`src/rtl/riscv_bp_pkg.sv`:
```
// Shared branch-prediction definitions used by fetch, decode and the predictor.
// Counter encodings order from strongest not-taken to strongest taken.
package riscv_bp_pkg;

    localparam int         ADDR_W_DEF = 5;
    localparam logic [6:0] OPC_BRANCH = 7'b1100011;

    typedef enum logic [1:0] {
        SN = 2'b00,
        WN = 2'b01,
        WT = 2'b10,
        ST = 2'b11
    } bp_cnt_e;

endpackage

```
`src/rtl/bp_sat_counter_next.sv`:
```
// Next-state and predict bit for one 2-bit saturating direction counter.
module bp_sat_counter_next
    import riscv_bp_pkg::*;
(
    input  logic [1:0] i_state,
    input  logic       i_taken,
    output logic [1:0] o_next,
    output logic       o_predict
);

    always_comb begin
        o_next = i_state;
        if (i_taken) begin
            if (i_state != ST) o_next = i_state + 2'd1;
        end else begin
            if (i_state != SN) o_next = i_state - 2'd1;
        end
    end

    assign o_predict = (i_state == WT) || (i_state == ST);

endmodule

```
`src/rtl/branch_target_predictor.sv`:
```
// Per-address direction/target predictor with registered mispredict flush and
// saturating branch/mispredict counters for the debug display.
module branch_target_predictor
    import riscv_bp_pkg::*;
#(
    parameter int         ADDR_W    = ADDR_W_DEF,
    parameter int         ENTRIES   = 32,
    parameter logic [1:0] CNT_RESET = 2'b01,
    parameter int         PERF_W    = 8
) (
    input  logic              i_clk,
    input  logic              i_reset,
    input  logic              i_lookup_valid,
    input  logic [ADDR_W-1:0] i_lookup_pc,
    input  logic [6:0]        i_lookup_opcode,
    input  logic [ADDR_W-1:0] i_lookup_offset,
    output logic              o_pred_taken,
    output logic [ADDR_W-1:0] o_pred_target,
    input  logic              i_resolve_valid,
    input  logic [ADDR_W-1:0] i_resolve_pc,
    input  logic              i_resolve_taken,
    input  logic [ADDR_W-1:0] i_resolve_target,
    input  logic              i_resolve_pred,
    input  logic [ADDR_W-1:0] i_resolve_pred_tgt,
    output logic              o_flush,
    output logic [ADDR_W-1:0] o_redirect_pc,
    output logic [PERF_W-1:0] o_branch_count,
    output logic [PERF_W-1:0] o_mispredict_count
);

    logic [1:0]        r_cnt     [ENTRIES];
    logic [ADDR_W-1:0] r_btb_tgt [ENTRIES];
    logic [ENTRIES-1:0] r_btb_valid;
    logic              r_flush;
    logic [ADDR_W-1:0] r_redirect_pc;
    logic [PERF_W-1:0] r_branch_count;
    logic [PERF_W-1:0] r_mispredict_count;

    logic [1:0]         w_cnt_next [ENTRIES];
    logic [ENTRIES-1:0] w_cnt_pred;
    logic               w_is_branch;
    logic               w_mispredict;
    logic [ADDR_W-1:0]  w_offset_tgt;

    // Every entry computes its own next state so the lookup side can reuse the predict bit.
    for (genvar g = 0; g < ENTRIES; g++) begin : g_cnt
        bp_sat_counter_next u_cnt_next (
            .i_state   (r_cnt[g]),
            .i_taken   (i_resolve_taken),
            .o_next    (w_cnt_next[g]),
            .o_predict (w_cnt_pred[g])
        );
    end

    assign w_is_branch  = i_lookup_valid && (i_lookup_opcode == OPC_BRANCH);
    assign w_offset_tgt = i_lookup_pc + i_lookup_offset;
    assign o_pred_taken = w_is_branch && w_cnt_pred[i_lookup_pc];

    always_comb begin
        o_pred_target = i_lookup_pc + ADDR_W'(1);
        if (o_pred_taken)
            o_pred_target = r_btb_valid[i_lookup_pc] ? r_btb_tgt[i_lookup_pc] : w_offset_tgt;
    end

    assign w_mispredict = i_resolve_valid &&
                          ((i_resolve_taken != i_resolve_pred) ||
                           (i_resolve_taken && i_resolve_pred &&
                            (i_resolve_target != i_resolve_pred_tgt)));

    always_ff @(posedge i_clk) begin
        if (!i_reset) begin
            for (int i = 0; i < ENTRIES; i++) r_cnt[i] <= CNT_RESET;
            r_btb_valid        <= '0;
            r_flush            <= 1'b0;
            r_redirect_pc      <= '0;
            r_branch_count     <= '0;
            r_mispredict_count <= '0;
        end else begin
            r_flush <= w_mispredict;
            if (i_resolve_valid) begin
                for (int i = 0; i < ENTRIES; i++)
                    if (i_resolve_pc == ADDR_W'(i)) r_cnt[i] <= w_cnt_next[i];
                if (i_resolve_taken) r_btb_valid[i_resolve_pc] <= 1'b1;
                if (r_branch_count != {PERF_W{1'b1}})
                    r_branch_count <= r_branch_count + PERF_W'(1);
            end
            if (w_mispredict) begin
                r_redirect_pc <= i_resolve_taken ? i_resolve_target : i_resolve_pc + ADDR_W'(1);
                if (r_mispredict_count != {PERF_W{1'b1}})
                    r_mispredict_count <= r_mispredict_count + PERF_W'(1);
            end
        end
    end

    // Targets are only meaningful behind their valid bit, so they need no reset.
    always_ff @(posedge i_clk) begin
        if (i_reset && i_resolve_valid && i_resolve_taken)
            r_btb_tgt[i_resolve_pc] <= i_resolve_target;
    end

    assign o_flush            = r_flush;
    assign o_redirect_pc      = r_redirect_pc;
    assign o_branch_count     = r_branch_count;
    assign o_mispredict_count = r_mispredict_count;

endmodule

```
`config.mk`:
```
export PLATFORM = asap7
export DESIGN_NAME = branch_target_predictor
export DESIGN_NICKNAME = d
export VERILOG_FILES = /design/src/rtl/riscv_bp_pkg.sv /design/src/rtl/bp_sat_counter_next.sv /design/src/rtl/branch_target_predictor.sv
export SDC_FILE = /design/constraint.sdc
export NUM_CORES = 1
export LEC_CHECK = 0
export ABC_CLOCK_PERIOD_IN_PS = 560
export CAP_MARGIN = 20
export CORE_MARGIN = 1.5
export CORE_UTILIZATION = 29
export CORNER = TC
export DETAILED_ROUTE_END_ITERATION = 10
export DONT_BUFFER_PORTS = 1
export PLACE_DENSITY = 0.5
export SLEW_MARGIN = 30
export SYNTH_ARGS = -nofsm -noshare
export SYNTH_HDL_FRONTEND = slang
export SYNTH_SLANG_ARGS = --single-unit
```
`constraint.sdc`:
```
# times in ps, capacitances in fF
create_clock -name i_clk -period 560 [get_ports i_clk]
set_clock_uncertainty 5 [all_clocks]
set_input_delay 84 -clock i_clk [delete_from_list [all_inputs] [get_ports i_clk]]
set_output_delay 84 -clock i_clk [all_outputs]
set_load 2 [all_outputs]
```
==> out/results.tsv, run 1 <==
stage	metric	value	unit
run_status	outcome	finished with violations	
run_status	failing checks	setup timing	
timing	unrepaired setup endpoints after global routing	false	
route	Post-DRT Antenna Nets	0	
route	Vias	14600	
floorplanning	Die X	30.0	µm
route	wire length per cell	2.78	µm
finish	FILL cells	3290	
finish	final antenna diode count	0	
timing	final setup TNS	-9.12	ps
power	Leak	188	nW
clocking	CTS tree	built	
logic_synthesis	Synth Instances	1742	
logic_synthesis	Yosys top cell by area	DFFHQNx1	
global_route	GRT Total Usage	6.80	%
hold_path	worst hold path class	input port to flip-flop	
global_route	largest net degree at the start of global routing	142	
clocking	clock tree buffer depth	3	
global_route	first-pass GRT wire length	7730	µm
worst_setup_path	Worst setup SP type	input port	
finish	Area growth syn-to-layout	2.65	%
route	WL M3	2440	µm
finish	final core occ	30.1	%
logic_synthesis	Compound-Gate Fraction of Synth Area	25.4	%
route	vias per cell	7.72	
run	maxcap violations	0	
timing	final slew viol count	0	
worst_setup_path	R2R setup slack	231	ps
global_route	vias in the first global route	13100	
worst_setup_path	CP Class	input port to output port	
floorplanning	Initial Utilization	29.4	%
clocking	postcts setup bufs	0	
timing	Final min period	564	ps
timing	Final Hold Vio Count	0	
clocking	CTS Buf Count	18	
clocking	CTS Root Cell	BUFx8	
finish	register area	81.1	µm²
clocking	CTS-repair resized insts	0	
logic_synthesis	Synth top area share	38.3	%
finish	final cell count without fillers	1891	
logic_synthesis	xor and xnor area share after synthesis	1.29	%
floorplanning	core area	720	µm²
placed_design	Placed Instance Area	209	µm²
route	Iter 0 DRT Violations	336	
global_route	total gr overflow	0	
floorplanning	Ports	66	
logic_synthesis	Synth Cell Area	212	µm²
timing	setup ws final	-3.58	ps
finish	multi-input logic area	111	µm²
finish	most common cell after layout, fill and taps aside	DFFHQNx1	
placed_design	IO buf count	0	
logic_synthesis	post-synthesis simple-gate area fraction	24.5	%
route	WL M2	2330	µm
worst_setup_path	data required time of the worst path	471	ps
clocking	CTS clk-pin slew, worst paths	18	ps
clocking	hold buffer count at CTS	1	
placed_design	placed cell count	1860	
timing	Worst slew margin	19.3	%
clocking	CTS Sinks	278	
logic_synthesis	synthesized flop and latch total	278	
logic_synthesis	combinational family with the most area after synthesis	compound AO/OA/AOI/OAI gates	
placed_design	worst slack, placed	29.1	ps
finish	final instance area	217	µm²
floorplanning	die area	900	µm²
timing	Tcrit/Tclk final	101	%
logic_synthesis	mean area per synthesized cell	0.121	µm²
route	drt first pass iters	4	
floorplanning	die height	30.0	µm
finish	fraction of layout cells with a size suffix above 1	22.2	%
power	Max VDD drop	0.00292	V
placed_design	gp weighted congestion	0.552	
route	M4 wire len	383	µm
placed_design	Detailed Place HPWL	3470	µm
logic_synthesis	sequential share of the synthesized area	38.3	%
timing	f_max	1.77	GHz
finish	most frequent cells in the layout	DFFHQNx1 (278), NAND2x1 (219), AO21x1 (208), INVx1 (198), OA211x2 (113)	
route	Routed Wire Length	5270	µm
logic_synthesis	Yosys warning count	1	
finish	layout net count	1674	
timing	endpoints failing setup	6	
route	drt drc	0	
clocking	Clock Latency Late Sink	88	ps
clocking	H-tree levels	1	
logic_synthesis	post-synth net total	1782	
logic_synthesis	Area contributors post-synth	DFFHQNx1 (38%), NAND2x1 (9.1%), AO21x1 (8.6%), OA211x2 (6.2%), BUFx2 (4.2%)	
power	PwrDens	6400	mW/mm²
worst_setup_path	Max Fanout on Critical Path	111	
worst_setup_path	CP endpoint kind	output port	
logic_synthesis	synth unique cells	38	
timing	worst slew pin tran	258	ps
worst_setup_path	Worst EP arrival	475	ps
logic_synthesis	Adder-Cell Fraction of Synth Area	1.31	%
floorplanning	Row Count	99	
==> per-stage QoR <==
step | total power [mW] | hold WS, ps
after floorplan | 0.913 | 45.2
after global placement | 0.904 | 47.1
after detailed placement | 0.905 | 47.3
after CTS | 1.39 | 0.897
after global routing | 1.42 | 0.517
final | 1.39 | 3.03
==> power breakdown <==
part	leakage [nW]	switching (mW)	internal (mW)	total (mW)
clock network	11.6	0.220	0.276	0.496
logic	116	0.0861	0.109	0.195
registers	61.0	0.0353	0.662	0.698
total	188	0.341	1.05	1.39
==> cell type report <==
type | instances | area share, %
Clock inverter | 2 | 0.195
Sequential cell | 278 | 37.3
Timing Repair Buffer | 8 | 0.504
Inverter | 201 | 4.07
Multi-Input combinational cell | 1127 | 51.2
Clock buffer | 27 | 3.35
Tap cell | 248 | 3.33
==> routing by layer <==
| metal | share of wire, % | global-route usage [%] |
|---|---|---|
| M2 | 44 | 16.9 |
| M3 | 46 | 13.2 |
| M4 | 7.3 | 2.02 |
| M5 | 2.2 | 0.933 |
| M6 | 0 | 0 |
| M7 | 0 | 0 |
==> Yosys cell counts <==
cell and n:
NAND2x1 219, AO33x2 3, BUFx4f 3, BUFx6f 4, MAJx2 18, OA21x2 77
AOI21x1 32, XNOR2x2 17, OA211x2 113, OAI21x1 22, OR3x1 53, AOI211x1 7
AND5x1 2, OR2x2 8, NOR2x1 100, INVx1 200, AND3x1 77, AND4x1 19
OR5x1 4, AO21x1 208, AO221x1 3, OA222x2 1, FAx1 2, AOI22x1 5
BUFx2 121, AO22x1 3, OAI22x1 1, AOI221x1 7, AO32x1 19, AO211x2 1
INVx2 1, BUFx3 8, OR4x1 15, DFFHQNx1 278, OA22x2 1, NAND3x1 4
OA33x2 5, AND2x2 81
==> path summary, 6_finish.rpt <==
path,end,cells after the start,from
worst max-delay path,o_pred_target[0],6,i_lookup_pc[1]
worst min register to register,r_btb_valid[1],1,r_btb_valid[1]
worst max register to register,o_mispredict_count[5],7,o_mispredict_count[1]
worst min-delay path,r_cnt[0][11],1,i_reset
==> worst max-delay path, cell delays in order <==
cell and delay (ps):
OA211x2 100, OR3x1 30, OA211x2 36, AOI211x1 61, OR5x1 44, OA211x2 33
==> cell families (layout without fill, tap and decap cells) <==
kind of cell / count (synthesis) / in the layout
and+or+nand+nor: 582 / 582
AOI/OAI and AO/OA: 508 / 508
buffers and inverters: 337 / 238
DFF: 278 / 278
adders and majority gates: 20 / 20
xor gates and xnor gates: 17 / 17
==> registers in the layout, summed over array words and instances (netlist names) <==
register and flops:
r_btb_tgt 160, r_cnt 64, r_btb_valid 32, o_branch_count 8, o_mispredict_count 8, o_redirect_pc 5, o_flush 1
Power figures use the tool's default switching activity.
==> run 2, diff against run 1 <==
ABC_CLOCK_PERIOD_IN_PS = 485   (was 560)
PLACE_DENSITY = 0.51   (was 0.5)
clock period = 485 ps   (was 560 ps; I/O delays follow)
==> run 2 against run 1 <==
  * Highest routed layer unchanged
  * Non-clock buffer count increased by 40
  * Critical endpoint unchanged
  * The run now ends clean
  * Combinational power grew 24%
  * Largest power group unchanged
  * Largest cell class unchanged
  * First-iteration DRC count shrank 7.1%
  * Clock-buffer cell count grew 2
==> out/results.tsv, run 2 (synthesis results as in run 1) <==
stage	metric	value	unit	change
worst_setup_path	Worst setup SP type	flip-flop		
timing	Final Hold Vio Count	0		unchanged
route	Routed Wire Length	5850	µm	+11%
route	WL M2	2550	µm	+9.5%
finish	most frequent cells in the layout	DFFHQNx1 (278), NAND2x1 (219), AO21x1 (208), INVx1 (196), OA211x2 (113)		
route	vias per cell	7.95		+3.1%
finish	register area	81.1	µm²	unchanged
timing	Worst slew margin	3.11	%	-16 points
route	WL M3	2590	µm	+6.2%
floorplanning	Ports	66		unchanged
global_route	vias in the first global route	13100		+0.41%
clocking	clock tree buffer depth	3		unchanged
clocking	Clock Latency Late Sink	88	ps	about the same
hold_path	worst hold path class	input port to flip-flop		
floorplanning	core area	720	µm²	unchanged
global_route	GRT Total Usage	7.44	%	+0.65 points
finish	FILL cells	3315		+0.76%
timing	endpoints failing setup	0		-6
finish	fraction of layout cells with a size suffix above 1	24.2	%	+2.0 points
floorplanning	Row Count	99		unchanged
route	drt drc	0		unchanged
finish	Area growth syn-to-layout	3.84	%	
floorplanning	die height	30.0	µm	unchanged
worst_setup_path	CP endpoint kind	output port		
worst_setup_path	Max Fanout on Critical Path	6		-95%
placed_design	IO buf count	0		unchanged
worst_setup_path	CP Class	flip-flop to output port		
placed_design	Detailed Place HPWL	3540	µm	+2.0%
timing	Worst Hold Margin	7.34	ps	+4.31 ps
finish	most common cell after layout, fill and taps aside	DFFHQNx1		
finish	layout net count	1714		+2.4%
run	maxcap violations	0		unchanged
finish	max reg flops	160		unchanged
finish	multi-input logic area	111	µm²	unchanged
route	Post-DRT Antenna Nets	0		unchanged
timing	f_max	2.12	GHz	
timing	Tcrit/Tclk final	97.4	%	
floorplanning	Initial Utilization	29.4	%	unchanged
timing	Final min period	473	ps	
power	PwrDens	7190	mW/mm²	+12%
route	Vias	15400		+5.3%
clocking	CTS clk-pin slew, worst paths	18	ps	about the same
finish	final antenna diode count	0		unchanged
power	Max VDD drop	0.00337	V	+16%
timing	final slew viol count	0		unchanged
clocking	CTS tree	built		
worst_setup_path	Worst EP arrival	395	ps	-80 ps
floorplanning	die area	900	µm²	unchanged
global_route	total gr overflow	0		unchanged
power	Leak	191	nW	+1.5%
floorplanning	Die X	30.0	µm	unchanged
route	M4 wire len	541	µm	+41%
timing	unrepaired setup endpoints after global routing	true		
run_status	outcome	finished, final reports clean		
placed_design	gp weighted congestion	0.556		+0.74%
global_route	largest net degree at the start of global routing	142		unchanged
clocking	CTS Root Cell	BUFx8		
power	total design power	1.58	mW	+14%
finish	Regs by FF count	r_btb_tgt (160), r_cnt (64), r_btb_valid (32)		
global_route	first-pass GRT wire length	8290	µm	+7.3%
finish	register bank with the most flops	r_btb_tgt		
clocking	CTS Buf Count	18		unchanged
route	wire length per cell	3.03	µm	+8.8%
clocking	H-tree levels	1		unchanged
clocking	CTS Sinks	278		unchanged
timing	worst slew pin tran	310	ps	+51.7 ps
route	Iter 0 DRT Violations	312		-7.1%
worst_setup_path	data required time of the worst path	407	ps	-64 ps
route	drt first pass iters	4		unchanged
-- run 2: repair_timing --
| action | 4_1_cts | 5_1_grt |
|---|---|---|
| pin swaps | 0 | 3 |
| endpoints found under the hold margin | 53 | 0 |
| endpoints found under the setup margin | 1 | 6 |
| cloned | 0 | 1 |
| resized for setup | 0 | 2 |
| hold buffers | 28 | 0 |
| setup buffers | 1 | 2 |
-- run 2: stage by stage --
stage          setup TNS (ps)  cell area, µm²  setup slack, ps  instances  util, %
2_1_floorplan               0             212             21.7       1742        -
3_3_place_gp                0             210             11.1       1869     29.1
3_5_place_dp                0             210             6.59       1869     29.1
4_1_cts                     0             219             1.21       1928     30.4
5_1_grt                 -4.75             220            -1.53       1932     30.5
6_report                    0             220             12.4       1932     30.5
-- run 2: final timing paths --
check                                           start               endpoint  slack [ps]  cells after the start
worst min-delay path              i_resolve_target[1]        r_btb_tgt[1][1]           7                      2
worst min register to register         r_btb_valid[1]         r_btb_valid[1]          47                      1
worst max register to register  o_mispredict_count[1]  o_mispredict_count[5]         154                      7
worst max-delay path                      r_cnt[1][9]       o_pred_target[0]          12                      8
-- run 2: worst max-delay path, cell delays in order, from the launching register on --
cell and delay, ps:
DFFHQNx1 61, INVx2 16, OA211x2 33, OR3x1 31, OA211x2 37, AOI211x1 32
BUFx3 39, AOI211x1 13, OA211x2 40
-- run 2: per-layer routing --
layer  vias to the layer above  global-route usage (%)  share of wire [%]
M1                        5719                       -                  -
M2                        8742                    19.1                 44
M3                         809                    13.8                 44
M4                          98                    2.04                9.2
M5                           0                    1.36                3.0
M6                           0                       0                  0
M7                           -                       0                  0
-- run 2: final cells by class --
cell class	instances	share of cell area, %
clock inverters	1	0.0465
flip-flops and latches	278	36.9
inverters	201	4.04
clock buffers	29	3.05
repair buffers	48	2.04
well taps	248	3.29
multi-input cells	1127	50.6
-- run 2: power by group --
| part | switching (mW) | total (mW) | internal (mW) |
|---|---|---|---|
| logic | 0.110 | 0.241 | 0.132 |
| registers | 0.0401 | 0.805 | 0.765 |
| clock network | 0.250 | 0.532 | 0.282 |
| total | 0.400 | 1.58 | 1.18 |
==> run 3, diff against run 2 <==
REMOVE_ABC_BUFFERS = 1   (was unset)
==> run 3 against run 2 <==
  * Global-route usage decreased by 0.49 points
  * Sequential share of layout area about the same
  * Critical path depth decreased by 2
  * Worst hold slack got worse by 1.5 ps
  * First-iteration DRC count increased by 3.5%
  * Largest cell class unchanged
  * Design area about the same
  * Clock power increased by 0.8%
  * Sequential power about the same
  * Maximum frequency decreased by 1.8%
  * Routed wire length decreased by 6.9%
  * Register-to-register slack improved by 15 ps
  * Die area unchanged
==> out/results.tsv, run 3 (synthesis results as in run 1) <==
stage	metric	value	unit	change
worst_setup_path	crit-path cells	NOR2x1 > AO22x1 > OA33x2 > OA21x2 > OR5x1 > OA211x2		
timing	Worst slew margin	34.0	%	+31 points
floorplanning	Ports	66		unchanged
clocking	CTS Sinks	278		unchanged
global_route	GRT Total Usage	6.96	%	-0.49 points
worst_setup_path	data required time of the worst path	407	ps	about the same
worst_setup_path	Worst EP arrival	403	ps	+9 ps
worst_setup_path	R2R setup slack	168	ps	+15 ps
worst_setup_path	Worst path slowest cell	NOR2x1		
run_status	outcome	finished, final reports clean		
floorplanning	core area	720	µm²	unchanged
worst_setup_path	Largest delay share family, worst path	compound AO/OA/AOI/OAI gates		
route	vias per cell	7.75		-2.6%
clocking	clock tree buffer depth	3		unchanged
global_route	vias in the first global route	13100		+0.17%
placed_design	Placed Instance Area	210	µm²	about the same
placed_design	IO buf count	0		unchanged
route	Post-DRT Antenna Nets	0		unchanged
route	Routed Wire Length	5450	µm	-6.9%
clocking	Clock Latency Late Sink	89	ps	about the same
floorplanning	Die X	30.0	µm	unchanged
finish	fraction of layout cells with a size suffix above 1	23.9	%	-0.36 points
clocking	CTS Buf Count	18		unchanged
placed_design	gp weighted congestion	0.546		-1.7%
timing	final setup TNS	0	ps	unchanged
clocking	CTS clk-pin slew, worst paths	16	ps	-3 ps
power	PwrDens	7200	mW/mm²	+0.14%
worst_setup_path	CP endpoint kind	output port		
worst_setup_path	WP buf/inv	0		-2
finish	most frequent cells in the layout	DFFHQNx1 (278), NAND2x1 (219), AO21x1 (208), INVx1 (196), OA211x2 (113)		
finish	layout net count	1705		-0.53%
worst_setup_path	CP Class	input port to output port		
timing	Final min period	481	ps	+8.53 ps
finish	final antenna diode count	0		unchanged
floorplanning	die area	900	µm²	unchanged
finish	FILL cells	3234		-2.4%
timing	endpoints failing setup	0		unchanged
floorplanning	Initial Utilization	29.4	%	unchanged
timing	Tcrit/Tclk final	99.2	%	+1.8 points
floorplanning	Row Count	99		unchanged
finish	register bank with the most flops	r_btb_tgt		
timing	worst slew pin tran	211	ps	-98.9 ps
global_route	first-pass GRT wire length	7860	µm	-5.2%
global_route	largest net degree at the start of global routing	142		unchanged
route	Iter 0 DRT Violations	323		+3.5%
finish	final instance area	220	µm²	about the same
finish	Area growth syn-to-layout	3.94	%	about the same
placed_design	Detailed Place HPWL	3330	µm	-5.8%
finish	Regs by FF count	r_btb_tgt (160), r_cnt (64), r_btb_valid (32)		
timing	final slew viol count	0		unchanged
timing	unrepaired setup endpoints after global routing	true		
hold_path	worst hold path class	input port to flip-flop		
timing	Final Hold Vio Count	0		unchanged
run	maxcap violations	0		unchanged
route	Vias	14900		-3.0%
floorplanning	die height	30.0	µm	unchanged
worst_setup_path	Max Fanout on Critical Path	111		+105
timing	Worst Hold Margin	5.85	ps	-1.49 ps
power	Leak	191	nW	+0.21%
worst_setup_path	Worst setup SP type	input port		
timing	f_max	2.08	GHz	-1.8%
power	Max VDD drop	0.00401	V	+19%
route	drt first pass iters	5		+1
worst_setup_path	Worst path max stage delay	79	ps	+17 ps
global_route	total gr overflow	0		unchanged
clocking	H-tree levels	1		unchanged
route	drt drc	0		unchanged
finish	most common cell after layout, fill and taps aside	DFFHQNx1		
clocking	CTS tree	built		
clocking	CTS Root Cell	BUFx8		
route	wire length per cell	2.83	µm	-6.5%
finish	max reg flops	160		unchanged
-- run 3: changes by cell type in the layout (fill, tap and decap cells not counted), sizes merged --
cell     before  now
BUF          77   65
INV         202  205
CKINVDC       0    1
-- run 3: stage by stage --
step / setup WS, ps / util [%] / power (mW) / cells
after floorplan: 54.3 / - / 1.02 / 1606
after global placement: 14.6 / 29.1 / 1.04 / 1871
after detailed placement: 13.6 / 29.1 / 1.05 / 1871
after CTS: 1.10 / 30.3 / 1.58 / 1919
after global routing: -3.11 / 30.5 / 1.62 / 1924
final: 3.89 / 30.5 / 1.58 / 1924
-- run 3: final cells by class --
type	count	area, µm²	share of cell area (%)
multi-input combinational	1127	112	50.8
sequential	278	81.1	36.9
inverter	201	8.86	4.03
tap	248	7.23	3.29
clock buffer	26	6.58	2.99
timing repair buffer	39	3.88	1.76
clock inverter	5	0.612	0.279
-- run 3: final timing paths --
check / cells past startpoint / endpoint / from
max: 6 / o_pred_target[0] / i_lookup_pc[1]
min: 2 / r_btb_tgt[0][3] / i_resolve_target[3]
max reg2reg: 7 / o_mispredict_count[5] / o_mispredict_count[1]
min reg2reg: 1 / r_btb_valid[12] / r_btb_valid[12]
-- run 3: what timing repair did --
item	in CTS	in global routing
endpoints found under the hold margin	123	0
pin swaps	1	12
gates cloned	0	1
setup endpoints to repair	2	6
setup buffers	1	3
hold buffers	16	0
gates resized for setup	0	9
-- run 3: report_power, final --
part | switching [mW] | leakage, nW | internal [mW]
Clock | 0.250 | 10.5 | 0.286
Combinational | 0.109 | 120 | 0.132
Sequential | 0.0396 | 61.0 | 0.765
-- run 3: metal layers --
| layer | GRT usage, % | vias up | wire length (µm) | part of all wire, % |
|---|---|---|---|---|
| M7 | 0 | - | 0 | 0 |
| M6 | 0 | 0 | 0 | 0 |
| M5 | 1.31 | 0 | 147 | 2.7 |
| M4 | 1.24 | 100 | 299 | 5.5 |
| M3 | 14.7 | 610 | 2710 | 50 |
| M2 | 16.3 | 8489 | 2290 | 42 |
| M1 | - | 5703 | - | - |
